## config.mk

```make
export PLATFORM = ihp-sg13g2
export DESIGN_NAME = dec_seq_nx
export DESIGN_NICKNAME = d
export VERILOG_FILES = /design/src/rtl/dec_seq_nx.sv
export SDC_FILE = /design/constraint.sdc
export NUM_CORES = 1
export LEC_CHECK = 0
export BUFFER_PORTS_ARGS = -buffer_cell sg13g2_buf_2
export CORE_AREA = 17 17 80 83
export DETAILED_ROUTE_END_ITERATION = 8
export DIE_AREA = 0 0 97 100
export HOLD_SLACK_MARGIN = 0.12
export PLACE_DENSITY = 0.35
export SETUP_SLACK_MARGIN = 0.3
export SLEW_MARGIN = 20
export SYNTH_ARGS = -nofsm -noshare
export SYNTH_HDL_FRONTEND = slang
export SYNTH_SLANG_ARGS = --single-unit
```

## constraint.sdc

```tcl
create_clock -name CLK -period 2.67 [get_ports CLK]
set_input_delay 0.534 -clock CLK [delete_from_list [all_inputs] [get_ports CLK]]
set_output_delay 0.534 -clock CLK [all_outputs]
set_load 0.02 [all_outputs]
```

## src/rtl/dec_seq_nx.sv

```systemverilog
// Registered N-to-2^N one-hot decoder with a stepping sequencer.
// The selected line walks through addresses in one-shot or circular mode.
module dec_seq_nx #(
    parameter  int N = 2,
    localparam int M = 2**N
) (
    input  logic         CLK,
    input  logic         RSTB,
    input  logic         EN,
    input  logic [N-1:0] A,
    input  logic         LOAD,
    input  logic         STEP,
    input  logic         MODE,
    output logic [M-1:0] Y,
    output logic         ACT,
    output logic         DONE,
    output logic         WRAP
);

    localparam logic [N-1:0] LAST_PTR = N'(M - 1);

    logic [N-1:0] ptr_q, ptr_d;
    logic         act_q, act_d;
    logic [M-1:0] y_q, y_d;
    logic         done_q, done_d;
    logic         wrap_q, wrap_d;

    always_comb begin
        ptr_d  = ptr_q;
        act_d  = act_q;
        done_d = 1'b0;
        wrap_d = 1'b0;
        if (!EN) begin
            act_d = 1'b0;
        end else if (LOAD) begin
            ptr_d = A;
            act_d = 1'b1;
        end else if (STEP && act_q) begin
            if (MODE) begin
                ptr_d  = ptr_q + 1'b1;
                wrap_d = (ptr_q == LAST_PTR);
            end else if (ptr_q == LAST_PTR) begin
                act_d  = 1'b0;
                done_d = 1'b1;
            end else begin
                ptr_d = ptr_q + 1'b1;
            end
        end
    end

    // Y is decoded from the next state and stored, so the outputs never see a
    // combinational path and can only change as a single flop update.
    always_comb begin
        y_d = '0;
        for (int i = 0; i < M; i++) begin
            y_d[i] = act_d && (ptr_d == N'(i));
        end
    end

    always_ff @(posedge CLK or negedge RSTB) begin
        if (!RSTB) begin
            ptr_q  <= '0;
            act_q  <= 1'b0;
            y_q    <= '0;
            done_q <= 1'b0;
            wrap_q <= 1'b0;
        end else begin
            ptr_q  <= ptr_d;
            act_q  <= act_d;
            y_q    <= y_d;
            done_q <= done_d;
            wrap_q <= wrap_d;
        end
    end

    assign Y    = y_q;
    assign ACT  = act_q;
    assign DONE = done_q;
    assign WRAP = wrap_q;

endmodule

```

==> results of run 1 <==
==> path summary, 6_finish.rpt <==
path	end	from	cells past startpoint
worst max-delay path	Y[0]	EN	5
worst min-delay path	DONE	ptr_q[1]	2
worst max register to register	Y[1]	ptr_q[0]	4
worst min register to register	DONE	ptr_q[1]	2
max in group asynchronous	WRAP	RSTB	2
min in group asynchronous	Y[1]	RSTB	1
==> cell usage in the layout (no fill, tap or decap) <==
cell | netlist | routed
nor2b_2 | 1 | 1
nand2_1 | 2 | 2
nor2_1 | 4 | 4
buf_1 | 0 | 1
a221oi_1 | 3 | 3
a21oi_1 | 2 | 2
nand3b_1 | 1 | 1
nor3_1 | 1 | 1
nand3_1 | 1 | 1
nand4_1 | 2 | 2
inv_1 | 6 | 7
buf_2 | 0 | 17
a21o_1 | 2 | 2
nor2b_1 | 2 | 2
dfrbpq_1 | 9 | 9
o21ai_1 | 1 | 1
and3_1 | 1 | 1
and2_1 | 3 | 3
nand2b_1 | 1 | 1
nor4_1 | 1 | 1
==> critical path, cell delays in order <==
cell and delay, ns:
buf_2 0.08, nor2b_2 0.13, nand4_1 0.19, a221oi_1 0.22
nor2b_1 0.14
==> routing by layer <==
metal   share of wire (%)  GRT usage, %
Metal3                 44         3.950
Metal2                 56         6.446
Metal5                  0             0
Metal4                  0             0
==> flip-flops by register name, summed over array words and instances, names as in the netlist <==
signal and count:
Y 4, ptr_q 2, ACT 1, DONE 1, WRAP 1
==> report_power, final <==
group,internal [W],switching [W]
combinational,0.0000142,0.0000188
sequential,0.000193,0.00000526
clock,0.0000234,0.0000284
==> stage by stage <==
step	utilization, %	total power [W]
6_report	24.47	0.0002835
5_1_grt	24.47	0.0002971
4_1_cts	24.47	0.0002868
3_5_place_dp	23.61	0.0002352
3_3_place_gp	23.61	0.0002360
2_1_floorplan	-	0.0002190
==> cell families after synthesis <==
kind of cell / count (synthesis)
buffers and inverters: 6
AND/OR/NAND/NOR: 20
AO/OA/AOI/OAI: 8
flip-flops: 9
==> layout make-up <==
cell class / count / area (um^2)
Timing Repair Buffer: 15 / 134.3
Sequential cell: 9 / 440.9
Clock buffer: 3 / 27.22
Fill cell: 277 / 2850
Multi-Input combinational cell: 28 / 283.0
Inverter: 6 / 32.66
Clock inverter: 1 / 5.443
==> metrics.md, run 1 <==
| Metric | Value |
|---|---|
| Number of library cell types mapped by synthesis | 18 |
| Most used DFF post-synth | dfrbpq_1 |
| Slew HR | 89.55% |
| Simple-gate area share of the yosys netlist | between 20 and 25% |
| Setup TNS | 0 ns |
| ANT nets after route | 0 |
| Worst EP required | 2.70 ns |
| Mapped Area | 756.6 um^2 |
| Worst slack, placed | 1.210 ns |
| Metal3 WL | approximately 640 um |
| Setup-failing EPs final | 0 |
| Post CTS Setup Buffer Count | 0 |
| Dominant cells by area after synthesis | dfrbpq_1, a221oi_1, inv_1, nor2_1, and2_1 |
| TritonCTS clock tree | built |
| Count of pins over their slew limit | 0 |
| Synth top cells by count | dfrbpq_1, inv_1, nor2_1, a221oi_1, and2_1 |
| Placed cell areas | 890.9 um^2 |
| Compound-Gate Fraction of Synth Area | 12.71% |
| Metal2 wire length | around 800 um |
| Yosys warning count | 1 |
| DIE HEIGHT | 100 um |
| Main combinational cell family by area after synthesis | simple AND/OR/NAND/NOR gates |
| Actual slew at the worst max-slew pin | ~0.26 ns |
| Crit share post-route | between 40% and 50% |
| Post-route cell area | 923.5 um^2 |
| Final worst setup slack | 1.400 ns |
| RSZ-0062 raised after global routing | false |
| Synth Instances | 43 |
| CTS sink count | 9 |
| Tap Count | 0 |
| Tot GR Track Use | 2.507% |
| Router iterations before antenna repair | 4 |
| WL Metal4 | 0 um |
| CTS Buf Count | 3 |
| Final hold slack | approximately 0.38 ns |
| Largest net degree at the start of global routing | 7 |
| Boundary pin count | 15 |
| Detailed Route WL | 1.438 mm |
| Antenna violations before repair | 0 |
| Inserted Diodes | 0 |
| FF+latch count, synth | 9 |
| Initial Utilization | 20.05% |
| Area leader, netlist | dfrbpq_1 |
| CTS max path bufs | 2 |
| Fmax achieved | 787.6 MHz |
| Core Region | 0.003774 mm^2 |
| Share of post-route cells with drive strength above 1 | 29.03% |
| Max Cap Violations | 0 |
| Number of global-route vias before repair | 400 |
| Syn_area_per_cell | between 15 and 20 um^2 |
| Max-fanout violation count | 0 |
| Die Wd | about 97 um |
| Fin nets | 71 |
| # DRC | 0 |
| Via density | approximately 5.6 |
| Fin. Hold Viols | 0 |
| Clk root buf | buf_2 |
| Top-area cell type share of the netlist area | between 50% and 60% |
| HPWL Detailed | about 1.2 mm |
| CTS HTree Levels | 1 |
| Std-Cell Rows | 16 |
| Crit path arrival time | approximately 1.3 ns |
| Number of gates resized after CTS | 0 |
| CP Launch Type | primary input |
| Post-CTS Hold Fix Bufs | 0 |
| Pwr dens | 307.0 mW/mm^2 |
| Die area | 0.009700 mm^2 |
| VDD IR max | 1.057 mV |
| Wire per inst | 23.19 um |
| Status | complete, no violations |
| GPL Wtd Cong | between 0.4 and 0.5 |
| DR vias | 349 |
| FF-to-FF setup slack | 1.60 ns |
| I/O Buffers | 14 |
| Synthesized net count | 51 |
| Reg clk slew, reported paths | about 0.05 ns |
| Setup Crit Path Kind | primary input to flop |
| Sequential cell area fraction in the yosys report | 58.27% |
| Post-synthesis xor/xnor area fraction | 0% |
| Crit path max fanout | 6 |
| Clock skew | 0.001496 ns |
| Min Clock Period, post-route | around 1.3 ns |
| Multiplexer share of the synthesized area | 0% |
| Non-Filler Instances | 62 |
| Area grow syn2layout | 22.06% |
| CP endpoint kind | flop |
| Iter 0 DRT Violations | 13 |
| Leak pwr | 178.4 nW |
| Worst min-delay path category | flop to flop |
| Placed instance count | 58 |
| Worst-skew pair later-pin latency | 0.15 ns |
| First-pass GRT wire length | 2.548 mm |
| Total grt overflow | 0 |
| Most common cell in the netlist | dfrbpq_1 |
(Power assumes the default switching activity.)
==> run 2: changes to the inputs <==
- clock period: 2.67 -> 1.3 ns (I/O delays scaled with it)
==> metrics.md, run 2 (synthesis results as in run 1) <==
| Metric | Value |
|---|---|
| Boundary pin count | 15 (unchanged) |
| I/O Buffers | 14 (unchanged) |
| CTS Buf Count | 3 (unchanged) |
| Die area | 0.009700 mm^2 (unchanged) |
| WL Metal4 | 58 um (was 0 um) |
| FF-to-FF Start | ACT (was ptr_q[0]) |
| Worst EP required | 1.34 ns (was 2.70 ns) |
| Fmax achieved | 965.2 MHz |
| Crit path arrival time | 1.07 ns (was 1.30 ns) |
| Post-route cell area | 0.001065 mm^2 (was 923.5 um^2) |
| CP Launch Type | flop (was primary input) |
| Commonest non-fill, non-tap cell in the layout | buf_2 (unchanged) |
| Fin nets | 88 (was 71) |
| TritonCTS clock tree | built (unchanged) |
| Worst min-delay path category | primary input to asynchronous set/reset pin (was flop to flop) |
| Total grt overflow | 0 (unchanged) |
| Worst-skew pair later-pin latency | 0.16 ns (was 0.15 ns) |
| Placed cell areas | 898.1 um^2 (was 890.9 um^2) |
| Fin. Hold Viols | 0 (unchanged) |
| Min Clock Period, post-route | 1.036 ns |
| Crit share post-route | between 70% and 80% |
| Count of pins over their slew limit | 0 (unchanged) |
| GPL Wtd Cong | 0.4510 (was 0.4531) |
| Std-Cell Rows | 16 (unchanged) |
| Actual slew at the worst max-slew pin | 0.1988 ns (was 0.2621 ns) |
| Crit path max fanout | 5 (was 6) |
| Setup-failing EPs final | 0 (unchanged) |
| Fillcell total | 272 (was 277) |
| Largest register FFs | 4 (unchanged) |
| Max-fanout violation count | 0 (unchanged) |
| Max Cap Violations | 0 (unchanged) |
| CTS HTree Levels | 1 (unchanged) |
| CP Launch Point | ACT (was EN) |
| Largest net degree at the start of global routing | 7 (unchanged) |
| Initial Utilization | 20.05% (unchanged) |
| Metal2 wire length | 1.025 mm (was 799 um) |
| Commonest cells after routing, fill and taps aside | buf_2, buf_1, inv_1 (was buf_2, dfrbpq_1, inv_1) |
| Via density | 5.291 (was 5.629) |
| CTS max path bufs | 2 (unchanged) |
| DIE HEIGHT | 100 um (unchanged) |
| Iter 0 DRT Violations | 30 (was 13) |
| First-pass GRT wire length | 2.397 mm (was 2.548 mm) |
| Tap Count | 0 (unchanged) |
| ANT nets after route | 0 (unchanged) |
| Slew HR | 92.07% (was 89.55%) |
| FF-to-FF setup slack | 0.26 ns (was 1.60 ns) |
| Detailed Route WL | 1.739 mm (was 1.438 mm) |
| Pwr dens | 566.3 mW/mm^2 (was 307.0 mW/mm^2) |
| Area grow syn2layout | 40.77% (was 22.06%) |
| Metal3 WL | 655 um (was 638 um) |
| VDD IR max | 3.370 mV (was 1.057 mV) |
| Tot GR Track Use | 2.530% (was 2.507%) |
| # DRC | 0 (unchanged) |
| Die Wd | 97 um (unchanged) |
| Clk root buf | buf_2 (unchanged) |
| Reg clk slew, reported paths | 0.05 ns (about the same) |
| Status | complete, no violations (unchanged) |
| Router iterations before antenna repair | 3 (was 4) |
| Number of global-route vias before repair | 372 (was 400) |
| Setup Crit Path Kind | flop to flop (was primary input to flop) |
| CP endpoint kind | flop (unchanged) |
| Clock skew | 0.001830 ns (was 0.001496 ns) |
| DR vias | 418 (was 349) |
| CTS sink count | 9 (unchanged) |
| Inserted Diodes | 0 (unchanged) |
| Core Region | 0.003774 mm^2 (unchanged) |
| Worst r2r path cells | 10 (was 4) |
| Reg2Reg Capture Point | DONE (was Y[1]) |
| RSZ-0062 raised after global routing | true (was false) |
| Antenna violations before repair | 0 (unchanged) |
| Share of post-route cells with drive strength above 1 | 32.91% (was 29.03%) |
| Wire per inst | 22.01 um (was 23.19 um) |
| Final hold slack | 0.3088 ns (was 0.3797 ns) |
| Leak pwr | 170.6 nW (was 178.4 nW) |
| HPWL Detailed | 1.210 mm (was 1.206 mm) |
| Setup TNS | 0 ns (unchanged) |
run 2: cell types whose count changed in the layout (fill, tap and decap cells not counted):
| cell | delta |
|---|---|
| nor2b_1 | -1 |
| dfrbpq_1 | -3 |
| nand2_1 | -1 |
| buf_2 | +2 |
| nor2b_2 | +1 |
| buf_1 | +15 |
| and2_2 | +1 |
| and2_1 | -1 |
| nand2_2 | +1 |
| dfrbpq_2 | +3 |
run 2: layout make-up:
cell class / count / area [um^2] / area share, %
clock buffers: 3 / 27.22 / 2.555
clock inverters: 1 / 5.443 / 0.5111
inverters: 6 / 32.66 / 3.066
multi-input cells: 28 / 292.1 / 27.43
flip-flops and latches: 9 / 446.3 / 41.91
repair buffers: 32 / 261.3 / 24.53
run 2: worst max-delay path by stage:
stage               cells after the start  slack, ns   end
finish                                 10       0.26  DONE
global route                            4       0.20  Y[0]
CTS                                     4       0.31  Y[0]
detailed placement                      5       0.11  Y[0]
global placement                        5       0.09  Y[0]
floorplan                               4       0.35  Y[0]
run 2: worst max-delay path, stage by stage, from the launching register on:
cell and delay [ns]:
dfrbpq_2 0.22, and2_2 0.13, buf_1 0.07, buf_1 0.07
buf_1 0.07, buf_1 0.06, buf_1 0.06, buf_1 0.06
buf_1 0.07, nand2_1 0.05, nor2_1 0.05
run 2: report_power, final:
| group | switching [W] | total [W] | internal [W] |
|---|---|---|---|
| combinational | 0.0000453 | 0.0000854 | 0.0000401 |
| clock | 0.0000586 | 0.000107 | 0.0000481 |
| sequential | 0.0000105 | 0.000411 | 0.000400 |
run 2: stage by stage:
stage	setup WS [ns]	util (%)	std cells	total power (W)
floorplan	0.3478	-	43	0.0004498
global placement	0.09447	23.80	59	0.0004866
detailed placement	0.1144	23.80	59	0.0004834
CTS	0.3081	25.38	66	0.0005916
global route	0.2008	28.22	79	0.0006288
finish	0.2639	28.22	79	0.0006032
run 2: per-layer routing:
metal	vias to the layer above	GRT usage (%)	part of all wire, %
Metal1	228	-	-
Metal2	176	6.606	59
Metal3	14	3.912	38
Metal4	0	0	3.3
Metal5	-	0	0
run 2: what timing repair did:
item                                    in CTS  in global routing
resized for setup                            3                  4
pin swaps                                    2                  5
endpoints found under the setup margin       2                  4
hold buffers                                 0                  0
setup buffers                                3                 13
==> run 3: changes to the inputs <==
- clock period: 1.3 -> 1.01 ns (I/O delays scaled with it)
==> metrics.md, run 3 (synthesis results as in run 1) <==
| Metric | Value |
|---|---|
| I/O Buffers | 14 (unchanged) |
| Status | complete, no violations (unchanged) |
| Inserted Diodes | 0 (unchanged) |
| Actual slew at the worst max-slew pin | 0.2077 ns (was 0.1988 ns) |
| Commonest non-fill, non-tap cell in the layout | buf_2 (unchanged) |
| Min Clock Period, post-route | 0.9500 ns (was 1.036 ns) |
| CTS HTree Levels | 1 (unchanged) |
| Commonest cells after routing, fill and taps aside | buf_2, buf_1, inv_1 (unchanged) |
| Post-CTS Hold Fix Bufs | 0 (unchanged) |
| Detailed Route WL | 1.604 mm (was 1.739 mm) |
| CP Launch Point | ptr_q[0] (was ACT) |
| Boundary pin count | 15 (unchanged) |
| Core Region | 0.003774 mm^2 (unchanged) |
| Post-route cell area | 0.001107 mm^2 (was 0.001065 mm^2) |
| DR vias | 412 (was 418) |
| FF-to-FF setup slack | 0.06 ns (was 0.26 ns) |
| TritonCTS clock tree | built (unchanged) |
| # DRC | 0 (unchanged) |
| Critical path's slowest cell | dfrbpq_2 (unchanged) |
| GPL Wtd Cong | 0.4527 (was 0.4510) |
| Total grt overflow | 0 (unchanged) |
| Tap Count | 0 (unchanged) |
| Crit-path cells | nand3b_1, buf_2, o21ai_1, a21o_1, buf_1, inv_1 (was and2_2, buf_1, buf_1, buf_1, buf_1, buf_1, buf_1, buf_1, nand2_1, nor2_1) |
| Final worst setup slack | 0.05998 ns (was 0.2639 ns) |
| Worst slack, placed | -0.03938 ns (was 0.1144 ns) |
| Critical Path End | ACT (was DONE) |
| Fmax achieved | 1053 MHz (was 965.2 MHz) |
| Max Cap Violations | 0 (unchanged) |
| Iter 0 DRT Violations | 37 (was 30) |
| Via density | 5.086 (was 5.291) |
| Wire per inst | 19.80 um (was 22.01 um) |
| Worst-skew pair later-pin latency | 0.15 ns (was 0.16 ns) |
| Number of global-route vias before repair | 421 (was 372) |
| Fillcell total | 274 (was 272) |
| Final hold slack | 0.2497 ns (was 0.3088 ns) |
| Initial Utilization | 20.05% (unchanged) |
| Worst r2r path cells | 6 (was 10) |
| Tot GR Track Use | 2.641% (was 2.530%) |
| CP Launch Type | flop (unchanged) |
| Placed cell areas | 996.1 um^2 (was 898.1 um^2) |
| Clk root buf | buf_2 (unchanged) |
| Setup Crit Path Kind | flop to flop (unchanged) |
| First-pass GRT wire length | 2.642 mm (was 2.397 mm) |
| Slew HR | 91.72% (was 92.07%) |
| Router iterations before antenna repair | 4 (was 3) |
| Worst EP required | 1.06 ns (was 1.34 ns) |
| Max-fanout violation count | 0 (unchanged) |
| Pwr dens | 711.3 mW/mm^2 (was 566.3 mW/mm^2) |
| FF-to-FF Start | ptr_q[0] (was ACT) |
| HPWL Detailed | 1.303 mm (was 1.210 mm) |
| CTS Buf Count | 3 (unchanged) |
| Share of post-route cells with drive strength above 1 | 35.80% (was 32.91%) |
| Largest stage delay on the critical path | 0.21 ns (was 0.22 ns) |
| CTS sink count | 9 (unchanged) |
| Worst min-delay path category | primary input to asynchronous set/reset pin (unchanged) |
| VDD IR max | 4.099 mV (was 3.370 mV) |
| Crit path arrival time | 1.00 ns (was 1.07 ns) |
| Die area | 0.009700 mm^2 (unchanged) |
| RSZ-0062 raised after global routing | true (unchanged) |
| Largest net degree at the start of global routing | 6 (was 7) |
| Std-Cell Rows | 16 (unchanged) |
| Reg2Reg Capture Point | ACT (was DONE) |
| Crit path max fanout | 4 (was 5) |
| Fin. Hold Viols | 0 (unchanged) |
| ANT nets after route | 0 (unchanged) |
| Crit share post-route | 94.06% (was 79.70%) |
| DIE HEIGHT | 100 um (unchanged) |
| CP endpoint kind | flop (unchanged) |
| Count of pins over their slew limit | 0 (unchanged) |
| Die Wd | 97 um (unchanged) |
| Leak pwr | 168.6 nW (was 170.6 nW) |
| Reg clk slew, reported paths | 0.05 ns (about the same) |
| Setup-failing EPs final | 0 (unchanged) |
| Largest register FFs | 4 (unchanged) |
| Antenna violations before repair | 0 (unchanged) |
| Area grow syn2layout | 46.28% (was 40.77%) |
| Clock skew | 0.003200 ns (was 0.001830 ns) |
| Fin nets | 90 (was 88) |
| CTS max path bufs | 2 (unchanged) |
-- run 3: cell count changes in the layout (fill, tap and decap cells not counted), sizes merged --
cell / change
buf: +2
-- run 3: area by class of cell --
type | instances | area [um^2] | share of cell area, %
multi-input combinational | 28 | 293.9 | 26.56
clock buffer | 3 | 27.22 | 2.459
clock inverter | 1 | 5.443 | 0.4918
timing repair buffer | 34 | 301.2 | 27.21
sequential | 9 | 446.3 | 40.33
inverter | 6 | 32.66 | 2.951
-- run 3: critical path, delay by kind of cell, from the launching register on --
| kind | cells | cell delay [ns] |
|---|---|---|
| flops | 1 | 0.21 |
| simple gates | 1 | 0.14 |
| buf+inv | 3 | 0.22 |
| compound gates | 2 | 0.28 |
-- run 3: worst min-delay path by stage --
stage | startpoint | depth (start not counted) | to | slack (ns)
finish | RSTB | 1 | ACT | 0.25
global route | RSTB | 1 | Y[1] | 0.24
CTS | RSTB | 1 | Y[1] | 0.25
detailed placement | RSTB | 1 | Y[2] | 0.41
global placement | RSTB | 1 | Y[2] | 0.41
floorplan | RSTB | 0 | DONE | 0.30
-- run 3: through the flow --
| stage | power, W | instances | TNS (ns) | util (%) |
|---|---|---|---|---|
| after CTS | 0.0007798 | 78 | 0 | 28.03 |
| after floorplan | 0.0005795 | 43 | 0 | - |
| after detailed placement | 0.0006433 | 71 | -0.06544 | 26.39 |
| after global placement | 0.0006462 | 71 | -0.1710 | 26.39 |
| final | 0.0007872 | 81 | 0 | 29.33 |
| after global routing | 0.0008257 | 81 | -0.05821 | 29.33 |
-- run 3: repair_timing --
item,CTS,global route
setup endpoints to repair,8,9
pin swaps,8,6
resized for setup,3,5
setup buffers,3,3
-- run 3: where the power goes --
| part | switching [W] | internal [W] |
|---|---|---|
| Combinational | 0.0000632 | 0.0000650 |
| Sequential | 0.0000115 | 0.000516 |
| Clock | 0.0000699 | 0.0000618 |
-- run 3: routing by layer --
| metal | up-vias | track usage, % | wire length, um | share of wire [%] |
|---|---|---|---|---|
| Metal5 | - | 0 | 0 | 0 |
| Metal4 | 0 | 0 | 23 | 1.4 |
| Metal3 | 4 | 3.798 | 661 | 41 |
| Metal2 | 177 | 7.299 | 919 | 57 |
| Metal1 | 231 | - | - | - |
